### src/rtl/uartprobe_uart_rx.sv
`default_nettype none
// -----------------------------------------------------------------------------
// uartprobe_uart_rx : oversampling 8N1 UART receiver with valid/ready output
// Rev 1.0
// -----------------------------------------------------------------------------
module uartprobe_uart_rx #(
  parameter int CYCLES_PER_BIT = 868
) (
  input  logic       clk,
  input  logic       aresetn,
  input  logic       uart_rxd,
  output logic       rx_valid,
  output logic [7:0] rx_data,
  input  logic       rx_ready,
  output logic       framing_error,
  output logic       overrun
);

  localparam int CNT_W = $clog2(CYCLES_PER_BIT);
  localparam int HALF  = CYCLES_PER_BIT / 2;
  localparam logic [CNT_W-1:0] C_HALF_LAST = CNT_W'(HALF - 1);
  localparam logic [CNT_W-1:0] C_BIT_LAST  = CNT_W'(CYCLES_PER_BIT - 1);

  typedef enum logic [2:0] {
    ST_IDLE  = 3'd0,
    ST_START = 3'd1,
    ST_DATA  = 3'd2,
    ST_STOP  = 3'd3,
    ST_BREAK = 3'd4
  } state_e;

  state_e           state_q, state_d;
  logic [1:0]       sync_q, sync_d;
  logic [CNT_W-1:0] cnt_q, cnt_d;
  logic [2:0]       bit_idx_q, bit_idx_d;
  logic [7:0]       shift_q, shift_d;
  logic             done_q, done_d;
  logic             stop_ok_q, stop_ok_d;
  logic             rx_valid_q, rx_valid_d;
  logic [7:0]       rx_data_q, rx_data_d;
  logic             framing_error_q, framing_error_d;
  logic             overrun_q, overrun_d;

  logic rxd_s;
  logic frame_good;

  assign sync_d     = {sync_q[0], uart_rxd};
  assign rxd_s      = sync_q[1];
  assign frame_good = done_q && stop_ok_q;

  always_ff @(posedge clk or negedge aresetn) begin
    if (!aresetn) begin
      state_q         <= ST_IDLE;
      sync_q          <= 2'b11;
      cnt_q           <= '0;
      bit_idx_q       <= 3'd0;
      shift_q         <= 8'h00;
      done_q          <= 1'b0;
      stop_ok_q       <= 1'b0;
      rx_valid_q      <= 1'b0;
      rx_data_q       <= 8'h00;
      framing_error_q <= 1'b0;
      overrun_q       <= 1'b0;
    end else begin
      state_q         <= state_d;
      sync_q          <= sync_d;
      cnt_q           <= cnt_d;
      bit_idx_q       <= bit_idx_d;
      shift_q         <= shift_d;
      done_q          <= done_d;
      stop_ok_q       <= stop_ok_d;
      rx_valid_q      <= rx_valid_d;
      rx_data_q       <= rx_data_d;
      framing_error_q <= framing_error_d;
      overrun_q       <= overrun_d;
    end
  end

  // Deframer; done_q/stop_ok_q carry the stop-bit verdict one cycle forward.
  always_comb begin
    state_d   = state_q;
    cnt_d     = cnt_q;
    bit_idx_d = bit_idx_q;
    shift_d   = shift_q;
    done_d    = 1'b0;
    stop_ok_d = stop_ok_q;
    case (state_q)
      ST_IDLE: begin
        if (!rxd_s) begin
          cnt_d   = '0;
          state_d = ST_START;
        end
      end
      ST_START: begin
        if (cnt_q == C_HALF_LAST) begin
          if (rxd_s) begin
            state_d = ST_IDLE;
          end else begin
            cnt_d     = '0;
            bit_idx_d = 3'd0;
            state_d   = ST_DATA;
          end
        end else begin
          cnt_d = cnt_q + CNT_W'(1);
        end
      end
      ST_DATA: begin
        if (cnt_q == C_BIT_LAST) begin
          cnt_d     = '0;
          shift_d   = {rxd_s, shift_q[7:1]};
          bit_idx_d = bit_idx_q + 3'd1;
          if (bit_idx_q == 3'd7) begin
            state_d = ST_STOP;
          end
        end else begin
          cnt_d = cnt_q + CNT_W'(1);
        end
      end
      ST_STOP: begin
        if (cnt_q == C_BIT_LAST) begin
          cnt_d     = '0;
          done_d    = 1'b1;
          stop_ok_d = rxd_s;
          state_d   = rxd_s ? ST_IDLE : ST_BREAK;
        end else begin
          cnt_d = cnt_q + CNT_W'(1);
        end
      end
      ST_BREAK: begin
        if (rxd_s) begin
          state_d = ST_IDLE;
        end
      end
      default: state_d = ST_IDLE;
    endcase
  end

  // A consumer draining the register in the load cycle makes room for the new byte.
  always_comb begin
    rx_valid_d      = rx_valid_q;
    rx_data_d       = rx_data_q;
    framing_error_d = done_q && !stop_ok_q;
    overrun_d       = 1'b0;
    if (frame_good) begin
      if (!rx_valid_q || rx_ready) begin
        rx_data_d  = shift_q;
        rx_valid_d = 1'b1;
      end else begin
        overrun_d = 1'b1;
      end
    end else if (rx_valid_q && rx_ready) begin
      rx_valid_d = 1'b0;
    end
  end

  assign rx_valid      = rx_valid_q;
  assign rx_data       = rx_data_q;
  assign framing_error = framing_error_q;
  assign overrun       = overrun_q;

endmodule
`default_nettype wire

### config.mk
export PLATFORM = ihp-sg13g2
export DESIGN_NAME = uartprobe_uart_rx
export DESIGN_NICKNAME = d
export VERILOG_FILES = /design/src/rtl/uartprobe_uart_rx.sv
export SDC_FILE = /design/constraint.sdc
export NUM_CORES = 1
export LEC_CHECK = 0
export ABC_AREA = 1
export BUFFER_PORTS_ARGS = -buffer_cell sg13g2_buf_2
export CAP_MARGIN = 20
export CORE_MARGIN = 30
export CORE_UTILIZATION = 63
export DETAILED_ROUTE_END_ITERATION = 7
export HOLD_SLACK_MARGIN = 0.05
export PLACE_DENSITY = 0.84
export SLEW_MARGIN = 0
export SYNTH_ARGS = -nofsm -noshare
export SYNTH_HDL_FRONTEND = slang
export SYNTH_SLANG_ARGS = --single-unit
### constraint.sdc
create_clock -name clk -period 2.2 [get_ports clk]
set_input_delay 0.11 -clock clk [delete_from_list [all_inputs] [get_ports clk]]
set_output_delay 0.11 -clock clk [all_outputs]
set_load 0.03 [all_outputs]
# ---- After elaboration in Yosys (flattened, before gate mapping)
# Cells that the tools add are included.
dict set report word_totals {
  elab_cells 69
  ramBits 0
  inputBits 4
  output_inout_bits 11
  memories 0
  mem_bits_ro 0
  latchBits 0
  regBits 39
}
dict set report op_classes {
  n_reduce_logical 17
  n_eq_ne 15
  div 0
  mul 0
  n_shift 0
  addsub 2
  n_mux 24
  order_cmp 0
  n_bitwise 0
}
# cell count
set op_table {}
lappend op_table {{10-bit 2-to-1 mux} 3}
lappend op_table {{3-bit 2-to-1 mux} 10}
lappend op_table {{10-bit case mux with 3 select lines} 1}
lappend op_table {{3-bit case mux with 5 select lines} 1}
lappend op_table {{2-bit inequality test, second input constant} 7}
lappend op_table {{10-bit by 1-bit adder with 10-bit output, second input constant} 1}
lappend op_table {{10-bit == test, second input constant} 1}
lappend op_table {{10-bit by 9-bit == test with 1-bit output, second input constant} 1}
lappend op_table {{2-bit AND reduction} 4}
lappend op_table {{1-bit 2-to-1 mux} 7}
lappend op_table {{3-bit by 2-bit == test with 1-bit output, second input constant} 2}
lappend op_table {{3-bit == test, second input constant} 2}
lappend op_table {{3-bit case mux with 2 select lines} 1}
lappend op_table {{6-bit AND reduction} 1}
lappend op_table {{4-bit AND reduction} 1}
lappend op_table {{2-bit nonzero test} 2}
lappend op_table {{3-bit by 1-bit adder with 3-bit output, second input constant} 1}
lappend op_table {{3-bit by 1-bit == test with 1-bit output, second input constant} 1}
lappend op_table {{1-bit logical AND} 3}
lappend op_table {{3-bit logical NOT} 1}
lappend op_table {{3-bit nonzero test} 1}
lappend op_table {{1-bit logical NOT} 2}
lappend op_table {{2-bit 2-to-1 mux} 1}
lappend op_table {{2-bit by 1-bit inequality test with 1-bit output, second input constant} 1}
lappend op_table {{2 further kinds} 2}

# ---- Depth between registers and ports, before layout
# Gate-level depths: netlist of run 1.
dict set report depth {
  depth_word 4
  mapped_depth 10
  mapped_depth_nobuf 10
}

# ---- Worst setup path before layout of run 1
# No wires, ideal clock.
dict set report synth_path {
  path_type {register -> register}
  startpoint {register cnt_q[0]}
  endpoint {register cnt_q[9]}
  path_stages_with_launch 9
  arrival_ns 0.894
  period_less_slack_ns 1.011
  path_slack_ns 1.189
  setup_time_ns 0.117
  n_path_buf 0
  required_ns 2.083
  cell_sequence {dfrbpq_1 > nand2_2 > nor2b_2 > nand3_1 > nor3_2 > nand3_1 > nand2b_1 > nand3_1 > nand2_1}
}
dict set report synth_via {
  elab_chain_len 3
  word_cells_on_any_way 6
  cone_classes {1 x add/sub; 2 x eq/ne; 3 x mux}
}
# element line
set synth_lines {}
lappend synth_lines {{start, declared} 34} ;# logic [CNT_W-1:0] cnt_q, cnt_d;
lappend synth_lines {{start signal, assigned} 67} ;# cnt_q <= cnt_d;
lappend synth_lines {{10-bit by 1-bit adder with 10-bit output (tied with other cells)} {104, 116, 126}}
lappend synth_lines {{10-bit 2-to-1 mux, on equally long branches} {95, 108, 120}}
lappend synth_lines {{10-bit case mux with 3 select lines (*)} 87} ;# case (state_q)
# Every way passes the cells marked *; elsewhere a longest branch is shown, timed or not.
# A chain may end at the register's enable or synchronous reset.

# ---- Final worst setup path of run 1
dict set report layout_path {
  startpoint {register cnt_q[0]}
  endpoint {register cnt_q[8]}
}
# The elaborated chain is that of the path after synthesis.

==> results.md, run 1 <==
- Vias: 1501
- Synth warn: 1
- Clock Tree Root: buf_4
- Clock Path Buffers: 2
- Post-Syn Area per Cell: 15.4 um^2
- Commonest cells after routing, fill and taps aside: 58 x nand2_1, 39 x dfrbpq_1, 28 x inv_1
- Clock power share: 17.5%
- Final setup TNS: 0 ns
- Global-route wire length before repair: 8.55 mm
- WL/cell: 20.4 um
- Hpwl dp: 3.98 mm
- Leak: 110 nW
- Worst hold-check path type: in2async
- Commonest non-fill, non-tap cell in the layout: nand2_1
- Max IR drop VDD: 3.36 mV
- Overflow after GRT: 0
- Clk sink count: 39
- CTS tree: done
- GPL Wtd Cong: 0.511
- Synth Net Count: 226
- Setup WS post-layout: 0.954 ns
- Crit path DAT: 1.34 ns
- Largest net degree at the start of global routing: 9
- Max-slew headroom at the worst pin: 90.6%
- RSZ-0062 raised after global routing: no
- Pre-CTS setup slack: 0.973 ns
- Clock latency at the later pin of the worst-skew pair: 0.22 ns
- I/O pin count: 15
- Post-synthesis sequential area ratio: 56.0%
- DRC Markers: 0
- Status: finished clean
- CTS buffer count: 9
- Buffers on Ports: 14
- Synth-to-Final Area Change: 9.20%
- GRT Total Usage: 4.26%
- Startpoint types: flop
- Worst stage delay on the critical path: 0.20 ns
- Final-stage net count: 258
- Crit path kind: reg2reg
- 1st-pass router iterations: 4
- P per Cell Area: 452 nW/um^2
- Gate power share: 17.9%
- Actual slew at the worst max-slew pin: 0.235 ns
- Max-fanout violation count: 0
- Share of cells above drive strength 1: 12.3%
- Die X: 134 um
- Tap Cells: 0
- FF+latch count, synth: 39
- Routed WL: 5.15 mm
- Worst EP required: 2.29 ns
- Sw frac: 23.4%
- Initial DRC count: 54
- Via density: 5.93
- Core area: 5240 um^2
- Initial core utilization: 65.1%
- Post-layout min period: 1.25 ns
- Peak Freq: 802 MHz
- Worst-path clk slew: 0.04 ns
- # setup viols final: 0
- Final Hold Viols: 0
- Vias in the first global route: 1538
- Post-Syn Instances: 222
- Antenna cells: 0
- Skew final: 0.00253 ns
- CP cell instances: nand2_2, nor2b_2, nand3_1, nor3_2, nand2_1, nand2_1, nand3_1, a21oi_1
- H-tree depth: 3
- Max Cap Violations: 0
- Worst Setup End Kind: flop
- Distinct cells, synth: 26
- DRT antenna net count: 0
- Initial antenna violation count: 0
- Slowest cell on crit path: dfrbpq_1
- Max FO, Critical Path: 5
- Netlist Area Pre-Place: 3410 um^2
- Final period util: 56.7%
- Num rows: 19
- Max Slew Vio Count: 0
- Die height: 134 um
- Die area: 17800 um^2
- Internal power: 1.29 mW
- NetSw: 395 uW
- Seq pwr share: 64.6%
## worst max-delay path, delay by kind of cell, from the launching register on
kind | cells | cell delay (ns)
compound gates | 1 | 0.08
flops | 1 | 0.20
simple gates | 7 | 0.84
## cell families (layout without fill, tap and decap cells)
family	Yosys count	after routing	synth area share, %
AOI/OAI and AO/OA	37	37	10.1
xor gates and xnor gates	3	3	1.28
buffers and inverters	31	62	5.53
DFF	39	39	56.0
muxes	2	2	1.06
and+or+nand+nor	110	110	26.1
## Yosys cell counts, drive strengths merged
cell type	number	area, um^2
nand3b	2	25.4
xor2	1	14.5
nand3	8	72.6
nand4	3	32.7
nor2b	4	39.9
a21oi	8	72.6
nor2	25	192
nand2	60	443
inv	28	158
nor3	2	25.4
nand2b	4	36.3
buf	3	30.8
dfrbpq	39	1910
mux2	2	36.3
a22oi	2	21.7
o21ai	26	236
nor4	2	21.8
a21o	1	12.7
xnor2	2	29.0
## per-stage QoR
stage	hold slack, ns	util (%)	area (um^2)	cells	total power, mW
4_1_cts	0.0958	71.1	3720	253	1.69
6_report	0.100	71.1	3720	253	1.68
3_3_place_gp	0.187	68.2	3570	242	1.39
3_5_place_dp	0.189	68.2	3570	242	1.39
5_1_grt	0.0907	71.1	3720	253	1.76
2_1_floorplan	0.161	-	3410	222	1.31
## power by group through the flow
stage	logic [mW]	registers, mW	clock network, mW
floorplan	0.230	1.08	0
global placement	0.293	1.10	0
detailed placement	0.294	1.10	0
CTS	0.297	1.09	0.307
global route	0.337	1.09	0.335
finish	0.301	1.09	0.296
## timing repair
item / in CTS / in global routing
setup buffers: 0 / 0
hold buffers: 1 / 0
hold endpoints to repair: 1 / 0
resized for setup: 0 / 0
## sequential cells by signal, summed over array words and instances (netlist names), 2 cells and up
name       count
shift_q        8
sync_q         2
cnt_q         10
state_q        3
bit_idx_q      3
rx_data        8
## per-layer routing
layer / part of all wire, % / global-route usage, % / wire (um)
Metal4: 3.4 / 0 / 176
Metal5: 0 / 0 / 0
Metal2: 49 / 10.2 / 2530
Metal3: 47 / 7.15 / 2440
## cell type report
type / count / area, um^2
inverters: 28 / 158
repair buffers: 24 / 209
fillers: 265 / 1520
multi-input cells: 152 / 1310
clock buffers: 9 / 131
flip-flops and latches: 39 / 1910
clock inverters: 1 / 5.44
## final timing paths
path	start	to	slack [ns]	depth (start not counted)
worst min register to register	sync_q[0]	sync_q[1]	0.20	0
worst max register to register	cnt_q[0]	cnt_q[8]	0.95	8
worst max-delay path	cnt_q[0]	cnt_q[8]	0.95	8
worst min-delay path	aresetn	bit_idx_q[2]	0.10	1
min in group clk	rx_ready	overrun	0.11	3
max in group asynchronous	aresetn	rx_valid	1.57	3
Note: power is estimated with default switching activity, not from simulation.
==> run 2: changes to the inputs <==
ABC_AREA = 0   (was 1)
CORE_UTILIZATION = 53   (was 63)
PLACE_DENSITY = 0.75   (was 0.84)
clock period = 1.1 ns   (was 2.2 ns; I/O delays follow)
==> results.md, run 2 <==
- Initial core utilization: 53.5%
- GPL Wtd Cong: 0.514
- Synth top area cells: dfrbpq_1 56%, mux2_1 9.1%, o21ai_1 4.3%, a21oi_1 3.8%, nand2_1 3.0%
- Top-count cell post-synth: dfrbpq_1
- Post-Syn Instances: 182
- Final Hold Viols: 0
- Core area: 6330 um^2
- Actual slew at the worst max-slew pin: 0.261 ns
- Die height: 140 um
- Global-route wire length before repair: 9.29 mm
- Top reg by flops: cnt_q
- CTS tree: done
- Detail Route Metal4 WL: 224 um
- Clock Tree Root: buf_4
- Clock Path Buffers: 2
- Status: finished, violations left
- Max-fanout violation count: 0
- Failing checks: negative setup slack
- Final core utilization: 63.2%
- Commonest non-fill, non-tap cell in the layout: buf_1
- FF+latch count, synth: 39
- Synth-to-Final Area Change: 18.1%
- GRT Total Usage: 4.16%
- Post-synth top area share: 56.4%
- Worst EP required: 1.21 ns
- Startpoint types: flop
- Overflow after GRT: 0
- WL/cell: 23.4 um
- Yosys top cell by area: dfrbpq_1
- Largest net degree at the start of global routing: 9
- Die X: 140 um
- Antenna cells: 0
- I/O pin count: 15
- Synth Net Count: 186
- Max IR drop VDD: 8.96 mV
- Commonest cells after routing, fill and taps aside: 35 x buf_1, 33 x dfrbpq_1, 20 x buf_2
- Vias: 1540
- Most common library cells after synthesis: 39 x dfrbpq_1, 17 x mux2_1, 16 x inv_1, 16 x o21ai_1
- Distinct cells, synth: 29
- Worst-path clk slew: 0.04 ns
- DRC Markers: 0
- Leak: 168 nW
- DRT antenna net count: 0
- Routed WL: 5.75 mm
- Setup WS post-layout: -0.00677 ns
- Fin cells: 246
- Netlist Area Pre-Place: 3390 um^2
- Placed cell area: 3740 um^2
- Tap Cells: 0
- Metal3 Wirelength: 2.51 mm
- Hpwl dp: 4.41 mm
- Initial antenna violation count: 0
- Fin Hold WS: 0.0653 ns
- H-tree depth: 3
- Crit path kind: reg2reg
- Final Cell Area: 4000 um^2
- Final-stage net count: 251
- Clock latency at the later pin of the worst-skew pair: 0.22 ns
- Post-Syn Area per Cell: 18.6 um^2
- Skew final: 0.00539 ns
- WL Metal2: 3.01 mm
- Post-layout min period: 1.11 ns
- Max FO, Critical Path: 4
- Pre-CTS setup slack: 0.00340 ns
- Crit path DAT: 1.22 ns
- # setup viols final: 1
- Via density: 6.26
- Max FFs per register: 10
- RSZ-0062 raised after global routing: yes
- Synth warn: 1
- Final period util: 101%
- CTS buffer count: 9
- Buffers on Ports: 14
- Main synth FF type: dfrbpq_1
- Vias in the first global route: 1547
- Clk sink count: 39
- Max Cap Violations: 0
- Die area: 19600 um^2
- Share of cells above drive strength 1: 19.5%
- Num rows: 21
- Initial DRC count: 118
- Worst Setup End Kind: flop
- Max-slew headroom at the worst pin: 89.6%
- Worst hold-check path type: in2async
- Max Slew Vio Count: 0
- Peak Freq: 904 MHz
- Post-synthesis sequential area ratio: 56.4%
- 1st-pass router iterations: 4
- P per Cell Area: 843 nW/um^2
- Placed cells: 230
-- run 2: cell count changes in the layout (fill, tap and decap cells not counted), moves of 4 or more --
cell	previous run	this run
nor3_1	1	5
buf_2	14	20
a21o_1	1	6
and2_1	0	4
nor2_1	22	11
a21oi_1	8	12
dfrbpq_2	0	6
mux2_1	2	17
o21ai_1	26	16
buf_1	9	35
inv_1	28	16
nand2_1	58	13
dfrbpq_1	39	33
-- run 2: worst paths after layout --
kind                               to  startpoint  cells past startpoint  slack, ns
setup / recovery             cnt_q[8]    cnt_q[2]                      6     -0.007
hold / removal             state_q[0]     aresetn                      1       0.07
setup reg to reg             cnt_q[8]    cnt_q[2]                      6     -0.007
hold reg to reg             sync_q[1]   sync_q[0]                      0       0.19
max in group asynchronous  rx_data[1]     aresetn                      3       0.66
min in group clk            sync_q[1]   sync_q[0]                      0       0.19
-- run 2: layout make-up --
type | count | area, um^2
fill | 318 | 2330
sequential | 39 | 1920
multi-input combinational | 122 | 1350
timing repair buffer | 59 | 506
clock buffer | 9 | 131
inverter | 16 | 88.9
clock inverter | 1 | 5.44
-- run 2: timing repair --
item / CTS / global route
endpoints found under the setup margin: 2 / 25
setup buffers: 1 / 3
gates resized for setup: 2 / 14
pin swaps: 1 / 9
hold buffers: 2 / 0
endpoints found under the hold margin: 2 / 0
-- run 2: cells by family (layout without fill, tap and decap cells) --
| kind of cell | count (synthesis) | count (layout) | share of synthesized area, % |
|---|---|---|---|
| buf+inv | 21 | 85 | 4.88 |
| mux | 17 | 17 | 9.11 |
| simple gates | 65 | 65 | 17.9 |
| flops | 39 | 39 | 56.4 |
| compound gates | 40 | 40 | 11.7 |
-- run 2: stage by stage --
step / TNS (ns) / power [mW]
floorplan: 0 / 2.56
global placement: 0 / 2.70
detailed placement: 0 / 2.72
CTS: 0 / 3.33
global route: -0.305 / 3.51
finish: -0.00677 / 3.37
-- run 2: report_power, final --
part / internal [mW] / switching, mW
Combinational: 0.229 / 0.334
Clock: 0.302 / 0.304
Sequential: 2.10 / 0.100
Total: 2.63 / 0.738
-- run 2: critical path, stage by stage (launching register included) --
cell,delay (ns)
dfrbpq_2,0.19
buf_1,0.07
nand4_1,0.19
nor3_2,0.18
nand2_1,0.10
mux2_1,0.15
a21o_1,0.10
-- run 2: metal layers --
metal	vias up	track usage [%]	part of all wire [%]
Metal4	0	0	3.9
Metal5	-	0	0
Metal2	703	10.5	52
Metal3	40	6.54	44
Metal1	797	-	-
==> run 3: changes to the inputs <==
CORE_ASPECT_RATIO = 1.25   (was unset)
==> results.md, run 3 (same netlist as run 2, synthesis figures left out) <==
- Status: finished clean
- Max FFs per register: 10
- Startpoint types: flop
- CTS tree: done
- Global-route wire length before repair: 9.31 mm
- GRT Total Usage: 4.22%
- Reg2reg path depth: 7
- Overflow after GRT: 0
- WL/cell: 23.6 um
- R2R Setup Slk: 0.02 ns
- H-tree depth: 3
- Post-layout min period: 1.08 ns
- Final period util: 98.6%
- Num rows: 23
- I/O pin count: 15
- Reg2reg end: cnt_q[8]
- DRC Markers: 0
- Commonest cells after routing, fill and taps aside: 39 x buf_1, 33 x dfrbpq_1, 24 x buf_2
- Setup WS post-layout: 0.0158 ns
- GPL Wtd Cong: 0.502
- Synth-to-Final Area Change: 21.1%
- Top cell by count, worst path: buf_2
- Power Total: 3.43 mW
- Die height: 149 um
- Final setup TNS: 0 ns
- 1st-pass router iterations: 4
- Vias in the first global route: 1525
- Actual slew at the worst max-slew pin: 0.211 ns
- RSZ-0062 raised after global routing: yes
- Vias: 1601
- Clk sink count: 39
- Max FO, Critical Path: 4
- # setup viols final: 0
- Peak Freq: 922 MHz
- Antenna cells: 0
- Die area: 19600 um^2
- Hpwl dp: 4.44 mm
- Clock latency at the later pin of the worst-skew pair: 0.22 ns
- Initial DRC count: 124
- Die X: 131 um
- Worst r2r src: cnt_q[0]
- Commonest non-fill, non-tap cell in the layout: buf_1
- Max-slew headroom at the worst pin: 91.6%
- Top reg by flops: cnt_q
- Share of cells above drive strength 1: 22.8%
- Routed WL: 5.99 mm
- Worst hold-check path type: in2async
- CP cell instances: buf_2, nand4_1, buf_2, nor3_2, nand2_1, mux2_1, a21o_1
- Buffers on Ports: 14
- Max IR drop VDD: 5.11 mV
- Worst stage delay on the critical path: 0.20 ns
- Initial antenna violation count: 0
- Worst EP required: 1.21 ns
- P per Cell Area: 836 nW/um^2
- Via density: 6.30
- Clock Path Buffers: 2
- Max-fanout violation count: 0
- Crit path kind: reg2reg
- Slowest cell on crit path: dfrbpq_2
- Initial core utilization: 54.8%
- Worst Setup End Kind: flop
- Max Cap Violations: 0
- Crit path DAT: 1.19 ns
- Skew final: 0.00613 ns
- Tap Cells: 0
- Worst-path clk slew: 0.04 ns
- Max Slew Vio Count: 0
- Pre-CTS setup slack: -0.0343 ns
- CTS buffer count: 9
- Final-stage net count: 259
- Largest net degree at the start of global routing: 9
- Core area: 6180 um^2
- Leak: 153 nW
- DRT antenna net count: 0
- Final Hold Viols: 0
- Clock Tree Root: buf_4
==> run 3: cell count changes in the layout (fill, tap and decap cells not counted), sizes merged <==
cell	previous run	this run
buf	66	74
==> run 3: timing repair <==
action	4_1_cts	5_1_grt
resized for setup	4	22
hold endpoints to repair	3	0
pin swaps	4	12
setup buffers	7	9
endpoints found under the setup margin	16	22
hold buffers	2	0
==> run 3: critical path: cells and delay by family (launching register included) <==
| kind | cells | cell delay [ns] |
|---|---|---|
| AOI/OAI and AO/OA | 1 | 0.10 |
| buffers and inverters | 2 | 0.20 |
| DFF | 1 | 0.20 |
| muxes | 1 | 0.15 |
| and+or+nand+nor | 3 | 0.31 |
==> run 3: worst max-delay path by stage <==
stage / start / to / slack, ns / cells past startpoint
4_1_cts: cnt_q[2] / shift_q[0] / -0.007 / 6
5_1_grt: cnt_q[6] / state_q[2] / -0.06 / 6
3_3_place_gp: cnt_q[2] / shift_q[6] / -0.002 / 5
3_5_place_dp: cnt_q[2] / shift_q[4] / -0.03 / 5
6_report: cnt_q[0] / cnt_q[8] / 0.02 / 7
2_1_floorplan: cnt_q[2] / stop_ok_q / 0.01 / 5
==> run 3: layout make-up <==
cell class | count | area, um^2
Fill cell | 299 | 2080
Sequential cell | 39 | 1920
Multi-Input combinational cell | 122 | 1380
Timing Repair Buffer | 67 | 581
Clock buffer | 9 | 131
Inverter | 16 | 87.1
Clock inverter | 1 | 5.44
==> run 3: power by group <==
part / switching, mW / internal, mW / total (mW)
registers: 0.0894 / 2.09 / 2.18
logic: 0.381 / 0.264 / 0.645
clock network: 0.296 / 0.302 / 0.598
==> run 3: metal layers <==
layer	wire length (um)	up-vias	part of all wire [%]	track usage [%]
Metal5	0	-	0	0
Metal4	540	0	9.0	0.261
Metal3	2370	86	40	5.89
Metal2	3080	700	51	11.5
Metal1	-	815	-	-
==> run 3: stage by stage <==
stage               util (%)  hold WS, ns  cells  area (um^2)
floorplan                  -        0.106    182         3390
global placement        60.3        0.167    228         3720
detailed placement      60.3        0.163    228         3720
CTS                     64.2       0.0760    247         3960
global route            66.4       0.0647    254         4100
finish                  66.4       0.0776    254         4100
